**src/rtl/pll_reset_seq_if.sv**
```systemverilog
// Handshake bundle for pll_reset_seq: lock/request inputs and
// the sequenced reset, ready and lock-loss outputs.
interface pll_reset_seq_if;
  logic       locked;
  logic       sw_reset_req;
  logic       rst_core_o;
  logic       rst_periph_o;
  logic       ready_o;
  logic [7:0] loss_count_o;

  modport master (
    output locked,
    output sw_reset_req,
    input  rst_core_o,
    input  rst_periph_o,
    input  ready_o,
    input  loss_count_o
  );

  modport slave (
    input  locked,
    input  sw_reset_req,
    output rst_core_o,
    output rst_periph_o,
    output ready_o,
    output loss_count_o
  );
endinterface

```
**src/rtl/pll_reset_seq.sv**
```systemverilog
// PLL-lock qualified core/peripheral reset sequencer.
// Define PLL_RESET_SEQ_LOSS_CNT_EN to build the lock-loss counter.
module pll_reset_seq #(
  parameter int LOCK_STABLE_CYCLES = 1024,
  parameter int STAGE_GAP_CYCLES   = 16
) (
  input logic            clk,
  input logic            reset,
  pll_reset_seq_if.slave bus
);

  localparam int CW = $clog2(LOCK_STABLE_CYCLES);
  localparam int GW = (STAGE_GAP_CYCLES > 1) ?
                      $clog2(STAGE_GAP_CYCLES) : 1;
  localparam logic [CW-1:0] CNT_LAST =
    CW'(LOCK_STABLE_CYCLES - 1);
  localparam logic [GW-1:0] GAP_LAST =
    GW'(STAGE_GAP_CYCLES - 1);

  typedef enum logic [1:0] {
    WAIT_LOCK,
    CORE_UP,
    RUN,
    DRAIN
  } state_e;

  state_e        state_q, state_d;
  logic [1:0]    sync_q, sync_d;
  logic [CW-1:0] cnt_q, cnt_d;
  logic [GW-1:0] gcnt_q, gcnt_d;
  logic          rst_core_q, rst_core_d;
  logic          rst_periph_q, rst_periph_d;
  logic          ready_q, ready_d;
  logic          lock_s;
  logic          sw;
  logic          lost;

  assign lock_s = sync_q[1];
  assign sw     = bus.sw_reset_req;

  always_comb begin
    sync_d  = {sync_q[0], bus.locked};
    state_d = state_q;
    cnt_d   = cnt_q;
    gcnt_d  = gcnt_q;
    lost    = 1'b0;
    unique case (state_q)
      WAIT_LOCK: begin
        if (sw || !lock_s) begin
          cnt_d = '0;
        end else if (cnt_q == CNT_LAST) begin
          state_d = CORE_UP;
          cnt_d   = '0;
          gcnt_d  = '0;
        end else begin
          cnt_d = cnt_q + 1'b1;
        end
      end
      CORE_UP, RUN: begin
        // lock loss outranks a simultaneous software request
        if (!lock_s) begin
          state_d = WAIT_LOCK;
          lost    = 1'b1;
          cnt_d   = '0;
          gcnt_d  = '0;
        end else if (sw) begin
          state_d = DRAIN;
          gcnt_d  = '0;
        end else if (state_q == CORE_UP) begin
          if (gcnt_q == GAP_LAST) begin
            state_d = RUN;
            gcnt_d  = '0;
          end else begin
            gcnt_d = gcnt_q + 1'b1;
          end
        end
      end
      DRAIN: begin
        if (!lock_s) begin
          state_d = WAIT_LOCK;
          lost    = 1'b1;
          cnt_d   = '0;
          gcnt_d  = '0;
        end else if (gcnt_q == GAP_LAST) begin
          state_d = WAIT_LOCK;
          cnt_d   = '0;
          gcnt_d  = '0;
        end else begin
          gcnt_d = gcnt_q + 1'b1;
        end
      end
      default: begin
        state_d = WAIT_LOCK;
        cnt_d   = '0;
        gcnt_d  = '0;
      end
    endcase
    rst_core_d   = (state_d == WAIT_LOCK) ||
                   (state_d == DRAIN);
    rst_periph_d = (state_d != RUN);
    ready_d      = (state_d == RUN);
  end

  always_ff @(posedge clk or posedge reset) begin
    if (reset) begin
      state_q      <= WAIT_LOCK;
      sync_q       <= '0;
      cnt_q        <= '0;
      gcnt_q       <= '0;
      rst_core_q   <= 1'b1;
      rst_periph_q <= 1'b1;
      ready_q      <= 1'b0;
    end else begin
      state_q      <= state_d;
      sync_q       <= sync_d;
      cnt_q        <= cnt_d;
      gcnt_q       <= gcnt_d;
      rst_core_q   <= rst_core_d;
      rst_periph_q <= rst_periph_d;
      ready_q      <= ready_d;
    end
  end

  assign bus.rst_core_o   = rst_core_q;
  assign bus.rst_periph_o = rst_periph_q;
  assign bus.ready_o      = ready_q;

`ifdef PLL_RESET_SEQ_LOSS_CNT_EN
  logic [7:0] loss_q, loss_d;

  always_comb begin
    loss_d = loss_q;
    if (lost && loss_q != 8'hFF) begin
      loss_d = loss_q + 8'd1;
    end
  end

  always_ff @(posedge clk or posedge reset) begin
    if (reset) begin
      loss_q <= 8'h00;
    end else begin
      loss_q <= loss_d;
    end
  end

  assign bus.loss_count_o = loss_q;
`else
  logic unused_lost;
  assign unused_lost      = lost;
  assign bus.loss_count_o = 8'h00;
`endif

endmodule
```
**src/flat_wrapper.sv**
```systemverilog
// flat-port wrapper written by rule: the top's interface ports become plain ports
module pll_reset_seq_flat 
#(
  parameter int LOCK_STABLE_CYCLES = 1024,
  parameter int STAGE_GAP_CYCLES   = 16
)
  (clk, reset, bus_locked, bus_sw_reset_req, bus_rst_core_o, bus_rst_periph_o, bus_ready_o, bus_loss_count_o);
  pll_reset_seq_if bus_i ();
  input logic clk;
  input logic reset;
  input wire logic [$bits(bus_i.locked)-1:0] bus_locked;
  input wire logic [$bits(bus_i.sw_reset_req)-1:0] bus_sw_reset_req;
  output wire logic [$bits(bus_i.rst_core_o)-1:0] bus_rst_core_o;
  output wire logic [$bits(bus_i.rst_periph_o)-1:0] bus_rst_periph_o;
  output wire logic [$bits(bus_i.ready_o)-1:0] bus_ready_o;
  output wire logic [$bits(bus_i.loss_count_o)-1:0] bus_loss_count_o;
  assign bus_i.locked = bus_locked;
  assign bus_i.sw_reset_req = bus_sw_reset_req;
  assign bus_rst_core_o = bus_i.rst_core_o;
  assign bus_rst_periph_o = bus_i.rst_periph_o;
  assign bus_ready_o = bus_i.ready_o;
  assign bus_loss_count_o = bus_i.loss_count_o;
  pll_reset_seq #(.LOCK_STABLE_CYCLES(LOCK_STABLE_CYCLES), .STAGE_GAP_CYCLES(STAGE_GAP_CYCLES)) u_core (.clk(clk), .reset(reset), .bus(bus_i));
endmodule
```
**config.mk**
```make
export PLATFORM = ihp-sg13g2
export DESIGN_NAME = pll_reset_seq_flat
export DESIGN_NICKNAME = d
export VERILOG_FILES = /design/src/rtl/pll_reset_seq_if.sv /design/src/rtl/pll_reset_seq.sv /design/src/flat_wrapper.sv
export SDC_FILE = /design/constraint.sdc
export NUM_CORES = 1
export LEC_CHECK = 0
export BUFFER_PORTS_ARGS = -buffer_cell sg13g2_buf_2
export CAP_MARGIN = 15
export CORE_MARGIN = 22
export CORE_UTILIZATION = 30
export DETAILED_ROUTE_END_ITERATION = 10
export MAX_ROUTING_LAYER = Metal4
export PLACE_DENSITY = 0.49
export SKIP_CTS_REPAIR_TIMING = 1
export SYNTH_ARGS = -nofsm -noshare
export SYNTH_HDL_FRONTEND = slang
export SYNTH_SLANG_ARGS = --single-unit
```
**constraint.sdc**
```tcl
create_clock -name clk -period 3.38 [get_ports clk]
set_clock_uncertainty 0.2 [all_clocks]
set_input_delay 0.676 -clock clk [delete_from_list [all_inputs] [get_ports clk]]
set_output_delay 0.676 -clock clk [all_outputs]
set_load 0.02 [all_outputs]
```
**Yosys cells after proc, flatten, opt, wreduce, memory -nomap -nowiden**

Cells that the tools add are included.

- Register bits after elaboration: 21
- Bits of input ports: 4
- Output and inout bits: 11
- Logic and storage cells: 53

- Add/subtract/negate cells: 2
- Eq/ne operators: 13
- Mux-type cells: 23
- Reduce and logical (&&, ||, !) cells: 8

Operators with widths:

| kind | number |
|---|---|
| two-way mux 10 bit | 5 |
| one-hot mux 10 bit (3 select lines) | 1 |
| two-way mux 4 bit | 7 |
| two-way mux 2 bit | 8 |
| one-hot mux 4 bit (3 select lines) | 1 |
| adder 10 x 1 -> 10 bit, second input constant | 1 |
| equality test 10 bit, second input constant | 1 |
| equality test 2 bit, second input constant | 4 |
| != test 2 bit, second input constant | 3 |
| one-hot mux 2 bit (3 select lines) | 1 |
| adder 4 x 1 -> 4 bit, second input constant | 1 |
| equality test 4 bit, second input constant | 1 |
| logical NOT 2 bit | 2 |
| != test 4 bit, second input constant | 1 |
| != test 3 bit, second input constant | 1 |
| AND reduction 3 bit | 1 |
| equality test 2 x 1 -> 1 bit, second input constant | 1 |
| logical OR 1 bit | 2 |
| != test 2 x 1 -> 1 bit, second input constant | 1 |
| AND reduction 2 bit | 1 |
| OR reduction 2 bit | 1 |
| logical NOT 1 bit | 1 |

**Logic depth before layout (Yosys ltp)**

Gate-level depths: netlist of the first run.

- Depth after elaboration: 8
- Gate-level depth with buffers: 6
- Gate-level depth less buffers: 5

**Worst setup path before layout of the first run**

OpenSTA, ideal clock, no wires.

- Kind: input-to-reg
- From: input bus_sw_reset_req
- To: register u_core.gcnt_q[2]
- Library setup time: 0.119 ns
- Arrival: 1.284 ns
- Data required time: 3.061 ns
- Setup slack: 1.777 ns
- Stages on the path: 5
- Path buffers: 0
- Cells stage by stage: nand2b_1 a21o_1 a21oi_2 mux2_1 or2_1

- Word-level cells in the longest chain between the ends: 3
- Elaborated cells on any way between the ends: 7
- Classes of those cells: eq/ne (2); mux (3); reduce/logical (2)

RTL lines:

| item | RTL line | text |
|---|---|---|
| from (decl) | flat_wrapper.sv:12 | `input wire logic [$bits(bus_i.sw_reset_req)-1:0] bus_sw_reset_req;` |
| two-way mux 4 bit or logical OR 1 bit (tied branches) | pll_reset_seq.sv:66, pll_reset_seq.sv:49 |  |
| two-way mux 4 bit or != test 2 bit (tied branches) | n/a |  |
| one-hot mux 4 bit (3 select lines) or AND reduction 3 bit (tied branches) | n/a |  |
| to (signal assigned) | pll_reset_seq.sv:117 | `gcnt_q <= gcnt_d;` |
| to (decl) | pll_reset_seq.sv:30 | `logic [GW-1:0] gcnt_q, gcnt_d;` |

Parallel ways exist; a longest one is shown, timed or not.
A chain may end at the register's enable or synchronous reset.

**Worst setup path after layout of the first run**

Same ends and word-level chain as after synthesis.

==> results of run 1 <==
[stage by stage]
step                      cell area (µm²)  worst slack, ns  std cells
final                                2130             1.82        136
after global routing                 2130             1.78        136
after CTS                            2130             1.83        136
after detailed placement             2040             1.61        128
after global placement               2040             1.64        128
after floorplan                      2040             1.78        127
[worst max-delay path by stage]
stage | start | endpoint | cells after the start
3_3_place_gp | bus_sw_reset_req | u_core.cnt_q[4]$_DFFE_PP0P_ | 5
4_1_cts | bus_sw_reset_req | u_core.gcnt_q[2]$_DFFE_PP0P_ | 6
6_report | bus_sw_reset_req | u_core.gcnt_q[2]$_DFFE_PP0P_ | 6
3_5_place_dp | bus_sw_reset_req | u_core.gcnt_q[2]$_DFFE_PP0P_ | 6
5_1_grt | bus_sw_reset_req | u_core.cnt_q[9]$_DFFE_PP0P_ | 5
2_1_floorplan | bus_sw_reset_req | u_core.gcnt_q[2]$_DFFE_PP0P_ | 5
[sequential cells by signal, summed over array words and instances (netlist names)]
name	cells
u_core.bus.rst_periph_o	1
u_core.bus.rst_core_o	1
u_core.sync_q	2
u_core.bus.ready_o	1
u_core.state_q	2
u_core.cnt_q	10
u_core.gcnt_q	4
[power groups by stage]
stage | logic, µW | registers, µW | clock network [µW]
5_1_grt | 15.8 | 338 | 125
3_3_place_gp | 13.7 | 342 | 0
3_5_place_dp | 13.7 | 342 | 0
6_report | 13.9 | 338 | 110
2_1_floorplan | 11.5 | 342 | 0
4_1_cts | 13.7 | 338 | 115
[worst max-delay path, delay by kind of cell]
family / cells / cell delay (ns)
muxes: 1 / 0.18
and+or+nand+nor: 2 / 0.25
buffers and inverters: 1 / 0.08
AOI/OAI and AO/OA: 2 / 0.25
[routing by layer]
layer   up-vias  wire length (µm)  part of all wire, %
Metal5        -                 0                    0
Metal4        0                59                  2.0
Metal3       14              1420                   49
Metal2      365              1410                   49
Metal1      437                 -                    -
[layout make-up]
type,count,area share (%)
sequential,21,48.3
multi-input combinational,79,38.0
timing repair buffer,13,4.94
clock buffer,5,3.41
tie,8,2.73
inverter,7,1.79
clock inverter,3,0.767
[cell families (layout without fill, tap and decap cells)]
logic type | Yosys count | count (layout) | synth area share [%]
AND/OR/NAND/NOR | 51 | 51 | 23.4
flip-flops | 21 | 21 | 51.7
buffers and inverters | 19 | 28 | 7.21
AO/OA/AOI/OAI | 18 | 18 | 9.76
XOR/XNOR | 9 | 9 | 6.57
other | 1 | 8 | 0.365
multiplexers | 1 | 1 | 0.912
[cell usage after synthesis (all sizes together)]
library cell	instances	area [µm²]
o21ai	6	54.4
xnor2	8	116
inv	7	38.1
dfrbpq	21	1030
nor3	8	72.6
nor2	14	102
or2	1	9.07
nor4	3	32.7
nand3b	1	12.7
a21o	4	50.8
nand2	5	36.3
and4	4	58.1
tielo	1	7.26
buf	12	105
and3	2	25.4
nor2b	4	36.3
xor2	1	14.5
nand3	4	36.3
nand2b	4	36.3
mux2	1	18.1
a21oi	7	74.4
and2	1	9.07
a221oi	1	14.5
==> results summary, run 1 <==
The arrival time at the worst endpoint is 1.44 ns. The maximum count of clock buffers along a single path came out at 2. The flow ran to the end, but the final reports show violations.

For this run, the slowest stage of the critical path takes 0.18 ns. In the final layout, the multi-input gates occupy 809 µm². TritonCTS built the clock tree. The combinational share of power came out at 3.0%. The portion of total power attributed to sequential cells came out at 73.1%. The total clock buffers created by CTS is 5. The number of hold violations in the final report came out at 1. After detailed routing, the total wire length is 2890 µm. The category of the worst setup path capture point is a flop. The half-perimeter wire length after detailed placement came out at 2290 µm.

The final count of pins violating max slew was 0. The number of levels in the clock H-tree came out at 2. The end point of the most critical hold path is u_core.sync_q[1]$_DFF_PP0_. Per report_power, the clock group accounts for 23.9% of the total.

The power spent charging and discharging nets is 65.0 µW. Of the total power, the share spent switching nets is 14.1%. The sequential cell area is 1030 µm².

The checks that failed: hold timing. The total power per unit cell area came out at 217 nW/µm². The combined global-route utilization of all metal layers is 3.99%. The signed area change from the synthesized netlist to the final layout is 7.03%. The later pin in the worst-skew pair is clocked with a latency of 0.19 ns. The startpoint identified for the worst register-to-register timing path is u_core.gcnt_q[0]$_DFFE_PP0P_.

The total vias in the final route came out at 816. The net count of the finished layout is 139. In this run the most critical hold path is launched from u_core.sync_q[0]$_DFF_PP0_. In this run the static leakage power is 0.275 µW. The first-pass detailed-route iteration total came out at 4.

STA classifies the critical path startpoint as an input port. The first-iteration detailed-routing DRC count came out at 40. Setup repair after global routing left no endpoint under its margin.

The accumulated negative setup slack came out at 0 ns. The post-synthesis instance total is 120. The number of synthesized register bits is 21. The tightest min-delay check is of the reg -> reg type. The die boundary width came out at 125 µm. At the pin with the least slew margin, the transition time is 0.258 ns. The top achievable clock speed came out at 0.640 GHz. Across all hold checks on the routed design, the worst slack comes to -0.000958 ns. Cell internal power was estimated by the tool at 397 µW. The count of nets left with antenna violations once routing finished came out at 0. The distinct cell type count after synthesis came out at 26. The total overflow left after global routing is 0.

The post-route netlist has 9.56% of its cells at a drive strength greater than 1. The standard cell with the maximum stage delay on the critical path is sg13g2_mux2_1. The completed layout was analyzed and its total power is 462 µW. The synthesized area came out at 1990 µm².

The minimum period implied by the final worst setup slack came out at 1.56 ns. The reg2reg setup slack is 1.91 ns. The critical-path maximum fanout came out at 6. The maximum ir drop on the vdd rail is 0.904 mV. The total setup violations reported at the end of the flow is 0. 15 I/O pins were placed. The signal on the critical path passes through buf_2 > nand2b_1 > a21o_1 > a21oi_2 > mux2_1 > or2_1. The top cell types in the final layout, fill and taps aside, are 21 x sg13g2_dfrbpq_1, 14 x sg13g2_nor2_1, 10 x sg13g2_inv_1.

The first global-routing pass estimated 4910 µm of wire. The worst register-to-register path ends at u_core.cnt_q[9]$_DFFE_PP0P_. The floorplan step set the die height to 125 µm. The overall die area came out at 15700 µm². The total number of placement rows came out at 21.

The share of the core filled with cells is 33.1%. The number of global-route vias before repair is 816. The hold-critical path depth is 0. The category of the most critical setup path is in -> reg. The Metal3 demand-to-capacity share in global routing came out at 4.94%. The placer congestion estimate is 0.617. The area of the core region came out at 6440 µm². The clock transition at the registers of the reported paths is 0.04 ns.

The number of max-fanout violations in the final report is 0. The global routing stage identified its most utilized layer as Metal2. The headroom to the max-slew limit is 89.7%.

Global routing consumed, on the Metal2 layer, 6.72% of the routing resources. The portion of the clock cycle consumed by the worst path in the final layout came out at 46.2%. The repair_antennas step left the layout with diodes totalling 0. The required arrival time at the worst endpoint is 3.26 ns. The proportion of synthesized chip area in sequential cells is 51.7%.

The number of max-cap violations is 0. For this run, the number of Yosys warnings is 1. The cell at the root of the clock tree is sg13g2_buf_4.

The TritonCTS sink count came out at 21. The number of buffer cells added on primary ports came out at 6. The via density per instance is 6.00. The final routed DRC violation total is 0. The routed wirelength normalized by instance count is 21.3 µm. The initial core utilization is 30.9%.

The most frequent standard cell in the layout excluding fill and tap cells is sg13g2_dfrbpq_1. Global routing used 0% of the available Metal4 tracks. The number of antenna violations at the first check in global routing is 0.

The path depth of the worst reg2reg path came out at 6. The number of fill cells came out at 429. The average size of a mapped cell came out at 16.6 µm². Entering global routing, the biggest net connects 9 pins. The total number of tap cells came out at 0.
(Power assumes the default switching activity.)
==> inputs of run 2 (changes only) <==
- PLACE_DENSITY: 0.49 -> 0.51
- clock period: 3.38 -> 1.4 ns (I/O delays scaled with it)
==> run 2 against run 1 <==
  * The run now ends clean
  * Non-clock buffer count is 8 higher
  * Largest cell class unchanged
  * First-iteration DRC count fell by 57%
  * Routed wire length is 6.9% higher
  * Die area unchanged
  * Flip-flop and latch count unchanged
  * Critical endpoint unchanged
  * Sequential share of layout area is 1.7 points lower
  * Clock-buffer cell count stayed put
==> results summary, run 2 (same netlist as run 1, synthesis figures left out) <==
The TritonCTS sink count was 21 (unchanged). The accumulated negative setup slack is 0 ns (unchanged). The number of hold violations in the final report came out at 0 (was 1). The leakage power figure is 0.269 µW (was 0.275 µW). The required arrival time at the worst endpoint is 1.28 ns (was 3.26 ns).

Setup repair after global routing missed its margin: false (unchanged). The total non-filler cell area in the finished layout is 2200 µm² (was 2130 µm²). For this run, the top clock speed supported by timing is 0.763 GHz.

The slew of the pin with the lowest slew margin is 0.219 ns (was 0.258 ns). The overall routed net length came out at 3090 µm (was 2890 µm). The Metal3 demand-to-capacity share in global routing came to 4.58% (was 4.94%).

The critical-path maximum fanout came out at 4 (was 6). The minimum period implied by the final worst setup slack is 1.31 ns. The total number of tap cells is 0 (unchanged). The wire length of the first global-routing pass is 5080 µm (was 4910 µm).

The cell at the root of the clock tree is sg13g2_buf_4 (unchanged). The arrival time at the worst endpoint came to 1.19 ns (was 1.44 ns). Highest-count cells in the layout ignoring fill and taps: 21 x sg13g2_dfrbpq_1, 14 x sg13g2_nor2_1, 13 x sg13g2_buf_1 (was 21 x sg13g2_dfrbpq_1, 14 x sg13g2_nor2_1, 10 x sg13g2_inv_1).

The share of the core filled with cells is 34.2% (was 33.1%). The half-perimeter wire length after detailed placement is 2290 µm (about the same). The total number of placement rows came out at 21 (unchanged).

The category of the worst setup path capture point is a flop (unchanged). The first-iteration detailed-routing DRC count came out at 17 (was 40). The die boundary width is 125 µm (unchanged). The signed area change from the synthesized netlist to the final layout is 10.9% (was 7.03%). The overall die area came out at 15700 µm² (unchanged). The flip-flop count of the largest register, all copies and words added is 10 (unchanged).

The number of max-fanout violations in the final report came out at 0 (unchanged). The number of global-route vias before repair is 863 (was 816). The area of the core region is 6440 µm² (unchanged). The class of the worst hold path was reg -> reg (unchanged). The final routed DRC violation total came out at 0 (unchanged). The total power per unit cell area is 511 nW/µm² (was 217 nW/µm²).

The number of max-cap violations was 0 (unchanged). The routing usage on Metal2 came out at 7.99% (was 6.72%). The placer congestion estimate came out at 0.608 (was 0.617).

The register ranked first by flip-flop count was u_core.cnt_q (unchanged). The clock transition at the registers of the reported paths is 0.04 ns (about the same). The post-detailed-route count of antenna-violating nets is 0 (unchanged). The launching element type of the critical path is a flop (was input port). The final count of pins violating max slew came out at 0 (unchanged). The sequential cell area came out at 1030 µm² (unchanged). In the finished design, the share of the clock period the worst path needs comes to 93.6%.

The global-route congestion overflow total is 0 (unchanged). The fraction of final layout cells sized beyond drive strength 1 was 9.03% (was 9.56%). The number of levels in the clock H-tree is 2 (unchanged). The clock insertion delay at the later pin of the skew report came out at 0.19 ns (about the same).

The total setup violations reported at the end of the flow came out at 0 (unchanged). The maximum ir drop on the vdd rail is 2.39 mV (was 0.904 mV). The category of the most critical setup path is reg -> reg (was in -> reg). The die height came out at 125 µm (unchanged). The headroom to the max-slew limit is 91.3% (was 89.7%). The Metal4 usage is 0% (unchanged).

The routed wirelength normalized by instance count is 21.4 µm (was 21.3 µm). The clock tree from TritonCTS was done (unchanged). The total vias in the final route is 836 (was 816). The number of diodes is 0 (unchanged). The standard cell area after detailed placement was 2070 µm² (was 2040 µm²). The worst hold slack is 0.128 ns (was -0.000958 ns).

The via density per instance came out at 5.81 (was 6.00). The number of fill cells is 427 (was 429). The number of antenna violations at the first check in global routing came to 0 (unchanged).

The number of buffer cells added on primary ports is 6 (unchanged). The initial core utilization was 30.9% (unchanged). The total clock buffers created by CTS came out at 5 (unchanged). The largest net degree at the start of global routing is 9 (unchanged). The number of ports placed on the die boundary is 15 (unchanged).

The combined global-route utilization of all metal layers came out at 4.23% (was 3.99%). The most used routing layer in global routing is Metal2 (unchanged). The maximum count of clock buffers along a single path came out at 2 (unchanged).

Status: finished clean (was complete, but fails checks). The count of nets after finishing is 147 (was 139). Largest registers: u_core.cnt_q (10), u_core.gcnt_q (4) (unchanged). The total area of multi-input combinational cells came out at 809 µm² (unchanged). The most frequent standard cell in the layout excluding fill and tap cells was sg13g2_dfrbpq_1 (unchanged). The first-pass detailed-route iteration total came to 4 (unchanged).
run 2: cell types whose count changed in the layout (fill, tap and decap cells not counted), sizes merged:
| cell | before | now |
|---|---|---|
| dlygate4sd3 | 0 | 2 |
| buf | 18 | 24 |
run 2: where the power goes:
group          switching [µW]  total [µW]  internal (µW)
sequential               3.12         816            813
clock                     135         273            138
combinational            27.1        38.3           11.2
run 2: metrics by stage:
step / setup slack, ns / cells / power (µW)
after floorplan: 0.166 / 127 / 852
after global placement: 0.105 / 132 / 860
after CTS: 0.0815 / 140 / 1140
after detailed placement: 0.0752 / 132 / 860
final: 0.0899 / 144 / 1130
after global routing: 0.0249 / 144 / 1170
run 2: area by class of cell:
cell class,instances,share of cell area [%]
Clock inverter,3,0.741
Tie cell,8,2.63
Inverter,7,1.73
Multi-Input combinational cell,79,36.7
Sequential cell,21,46.7
Clock buffer,5,3.29
Timing Repair Buffer,21,8.23
run 2: final timing paths:
path	from	endpoint	slack [ns]	depth (start not counted)
setup / recovery	u_core.cnt_q[1]$_DFFE_PP0P_	u_core.gcnt_q[2]$_DFFE_PP0P_	0.09	5
hold / removal	u_core.cnt_q[9]$_DFFE_PP0P_	u_core.cnt_q[9]$_DFFE_PP0P_	0.13	2
setup reg to reg	u_core.cnt_q[1]$_DFFE_PP0P_	u_core.gcnt_q[2]$_DFFE_PP0P_	0.09	5
hold reg to reg	u_core.cnt_q[9]$_DFFE_PP0P_	u_core.cnt_q[9]$_DFFE_PP0P_	0.13	2
max in group asynchronous	reset	u_core.cnt_q[8]$_DFFE_PP0P_	0.62	3
min in group asynchronous	reset	u_core.sync_q[1]$_DFF_PP0_	0.30	3
run 2: worst max-delay path, stage by stage (launching register included):
cell and delay, ns:
sg13g2_dfrbpq_1 0.23, sg13g2_and4_1 0.20, sg13g2_and4_1 0.23, sg13g2_a21oi_2 0.11, sg13g2_mux2_1 0.14, sg13g2_or2_1 0.10
run 2: metal layers:
metal / routed length, µm / vias up
Metal5: 0 / -
Metal4: 69 / 0
Metal3: 1390 / 12
Metal2: 1630 / 370
Metal1: - / 454
==> inputs of run 3 (changes only) <==
- CORE_MARGIN: 22 -> 20
- clock period: 1.4 -> 1.1 ns (I/O delays scaled with it)
==> run 3 against run 2 <==
  * The run now ends with hold timing, setup timing unresolved
  * Global-route usage rose by 0.49 points
  * Combinational power is 73% higher
  * Sequential share of layout area shrank 6.9 points
  * Clock power increased by 28%
  * Power grew 29%
  * Non-clock buffer count is 34 higher
  * Critical endpoint is now u_core.gcnt_q[3]$_DFFE_PP0P_
  * Setup slack worse by 0.24 ns
  * Worst hold slack worse by 0.13 ns
  * Critical path type unchanged
  * Routed wire length increased by 10%
  * Via count up 11%
  * Largest power group unchanged
  * Clock-buffer cell count unchanged
  * Register-to-register slack lost 0.24 ns
==> results summary, run 3 (same netlist as run 1, synthesis figures left out) <==
The clock share of power is 24.1% (was 24.2%). The overall routed net length came out at 3400 µm (was 3090 µm). Highest-count cells in the layout ignoring fill and taps: 33 x sg13g2_buf_1, 16 x sg13g2_buf_2, 11 x sg13g2_dfrbpq_1 (was 21 x sg13g2_dfrbpq_1, 14 x sg13g2_nor2_1, 13 x sg13g2_buf_1). The total setup violations reported at the end of the flow came out at 19 (was 0). The launch point of the worst path is u_core.cnt_q[1]$_DFFE_PP0P_ (unchanged).

The total clock buffers created by CTS came out at 5 (unchanged). The worst hold slack is -0.00238 ns (was 0.128 ns). The cell-internal power is 1240 µW (was 962 µW). The routed wirelength normalized by instance count came to 19.1 µm (was 21.4 µm).

The minimum period implied by the final worst setup slack is 1.25 ns (was 1.31 ns). The overall die area is 14700 µm² (was 15700 µm²). The net switching share of the total power came out at 15.0% (was 14.7%). The setup slack after placement came to -0.135 ns (was 0.0752 ns). The combined global-route utilization of all metal layers came to 4.72% (was 4.23%). Setup repair after global routing missed its margin: true (was false). The number of levels in the clock H-tree came out at 2 (unchanged). The arrival time at the worst endpoint is 1.12 ns (was 1.19 ns). The number of global-route vias before repair came to 945 (was 863). The total power per unit cell area is 553 nW/µm² (was 511 nW/µm²). The reg2reg setup slack was -0.15 ns (was 0.09 ns). The sequential cell area is 1050 µm² (was 1030 µm²). The via density per instance is 5.21 (was 5.81). The leakage power figure came to 0.232 µW (was 0.269 µW). The half-perimeter wire length after detailed placement came out at 2530 µm (was 2290 µm). The headroom to the max-slew limit was 91.5% (was 91.3%). The top achievable clock speed came out at 0.802 GHz (was 0.763 GHz). The number of fill cells came out at 371 (was 427). The class of the worst hold path is reg -> reg (unchanged). The first-iteration detailed-routing DRC count came out at 32 (was 17). The die height is 121 µm (was 125 µm).

The number of hold violations in the final report is 1 (was 0). The clock tree from TritonCTS is done (unchanged). The maximum ir drop on the vdd rail is 3.55 mV (was 2.39 mV). The number of buffer cells added on primary ports was 6 (unchanged). The most frequent standard cell in the layout excluding fill and tap cells is sg13g2_buf_1 (was sg13g2_dfrbpq_1). The portion of total power attributed to sequential cells came out at 71.4% (was 72.4%). The end point of the most critical hold path is u_core.sync_q[1]$_DFF_PP0_ (was u_core.cnt_q[9]$_DFFE_PP0P_). The fraction of final layout cells sized beyond drive strength 1 is 29.8% (was 9.03%). The required arrival time at the worst endpoint came out at 0.98 ns (was 1.28 ns).

The largest net degree at the start of global routing is 9 (unchanged). The first-pass detailed-route iteration total is 4 (unchanged). The count of nets after finishing came to 181 (was 147).

The critical-path maximum fanout came out at 3 (was 4). The final count of pins violating max slew is 0 (unchanged). The path depth of the worst reg2reg path came out at 6 (was 5). The global-route congestion overflow total came out at 0 (unchanged). The total number of tap cells came out at 0 (unchanged). The initial core utilization is 32.4% (was 30.9%).

The area of the core region is 6130 µm² (was 6440 µm²). The number of antenna violations at the first check in global routing is 0 (unchanged). The signed area change from the synthesized netlist to the final layout came out at 32.4% (was 10.9%). The wire length of the first global-routing pass came to 5390 µm (was 5080 µm).

The TritonCTS sink count came to 21 (unchanged). The number of max-cap violations came to 0 (unchanged). The share of the core filled with cells came out at 42.9% (was 34.2%). The startpoint of the tightest hold check path was u_core.sync_q[0]$_DFF_PP0_ (was u_core.cnt_q[9]$_DFFE_PP0P_).

The final setup slack of the worst path is -0.147 ns (was 0.0899 ns). The flip-flop count of the largest register, all copies and words added is 10 (unchanged). The total area of multi-input combinational cells is 891 µm² (was 809 µm²). The total vias in the final route is 927 (was 836). The launching element type of the critical path was a flop (unchanged). The hold-critical path depth is 0 (was 2).

The final reports fail on hold timing, setup timing. Largest registers: u_core.cnt_q (10), u_core.gcnt_q (4) (unchanged). The number of diodes is 0 (unchanged). The category of the most critical setup path is reg -> reg (unchanged). The final routed DRC violation total is 0 (unchanged). The category of the worst setup path capture point is a flop (unchanged). The combinational share of power came out at 4.6% (was 3.4%).

The post-detailed-route count of antenna-violating nets was 0 (unchanged). The number of max-fanout violations in the final report came out at 0 (unchanged). The maximum count of clock buffers along a single path is 2 (unchanged). The slew of the pin with the lowest slew margin came out at 0.213 ns (was 0.219 ns). The placer congestion estimate came out at 0.625 (was 0.608).

The terminus of the critical flop-to-flop path is u_core.gcnt_q[3]$_DFFE_PP0P_ (was u_core.gcnt_q[2]$_DFFE_PP0P_). The register ranked first by flip-flop count is u_core.cnt_q (unchanged). The number of ports placed on the die boundary was 15 (unchanged). The clock insertion delay at the later pin of the skew report came out at 0.19 ns (about the same). The power spent charging and discharging nets is 218 µW (was 165 µW).

The total number of placement rows is 20 (was 21). The cell at the root of the clock tree is sg13g2_buf_4 (unchanged). The clock transition at the registers of the reported paths was 0.04 ns (about the same). The portion of the clock cycle consumed by the worst path in the final layout was 113% (was 93.6%). The die boundary width is 121 µm (was 125 µm).

Status: complete, but fails checks (was finished clean). The startpoint of the worst-slack reg-to-reg timing path is u_core.cnt_q[1]$_DFFE_PP0P_ (unchanged).
run 3: cell count changes in the layout (fill, tap and decap cells not counted), sizes merged:
| cell | delta |
|---|---|
| dlygate4sd3 | -1 |
| buf | +35 |
run 3: final cells by class:
type | instances | area share [%]
timing repair buffer | 55 | 19.4
tie | 8 | 2.21
inverter | 7 | 1.45
clock inverter | 3 | 0.620
clock buffer | 5 | 2.76
multi-input combinational | 79 | 33.8
sequential | 21 | 39.8
run 3: through the flow:
step	power, µW	setup TNS [ns]	instance area [µm²]	std cells
after detailed placement	1110	-1.20	2350	159
after global placement	1110	-1.09	2350	159
final	1460	-1.30	2630	178
after global routing	1510	-2.31	2630	178
after floorplan	1090	-0.425	2080	127
after CTS	1460	-1.41	2440	167
run 3: metal layers:
metal | global-route usage (%) | routed length (µm) | part of all wire (%) | up-vias
Metal1 | - | - | - | 522
Metal2 | 8.04 | 1770 | 52 | 393
Metal3 | 5.78 | 1540 | 45 | 12
Metal4 | 0 | 86 | 2.5 | 0
Metal5 | - | 0 | 0 | -
run 3: worst max path at each step:
stage,depth (start not counted),endpoint
floorplan,6,u_core.cnt_q[8]$_DFFE_PP0P_
global placement,6,u_core.gcnt_q[3]$_DFFE_PP0P_
detailed placement,6,u_core.gcnt_q[3]$_DFFE_PP0P_
CTS,6,u_core.gcnt_q[3]$_DFFE_PP0P_
global route,6,u_core.gcnt_q[3]$_DFFE_PP0P_
finish,6,u_core.gcnt_q[3]$_DFFE_PP0P_
run 3: power groups by stage:
stage / Combinational (µW) / Sequential [µW] / Clock (µW)
2_1_floorplan: 35.4 / 1050 / 0
3_3_place_gp: 58.1 / 1050 / 0
3_5_place_dp: 58.6 / 1050 / 0
4_1_cts: 59.0 / 1040 / 367
5_1_grt: 73.0 / 1040 / 404
6_report: 66.2 / 1040 / 350
run 3: critical path, stage by stage, from the launching register on:
cell             delay [ns]
sg13g2_dfrbpq_1        0.19
sg13g2_and4_2          0.20
sg13g2_and4_1          0.17
sg13g2_a21oi_2         0.08
sg13g2_buf_2           0.09
sg13g2_a21o_1          0.10
sg13g2_a21o_1          0.10
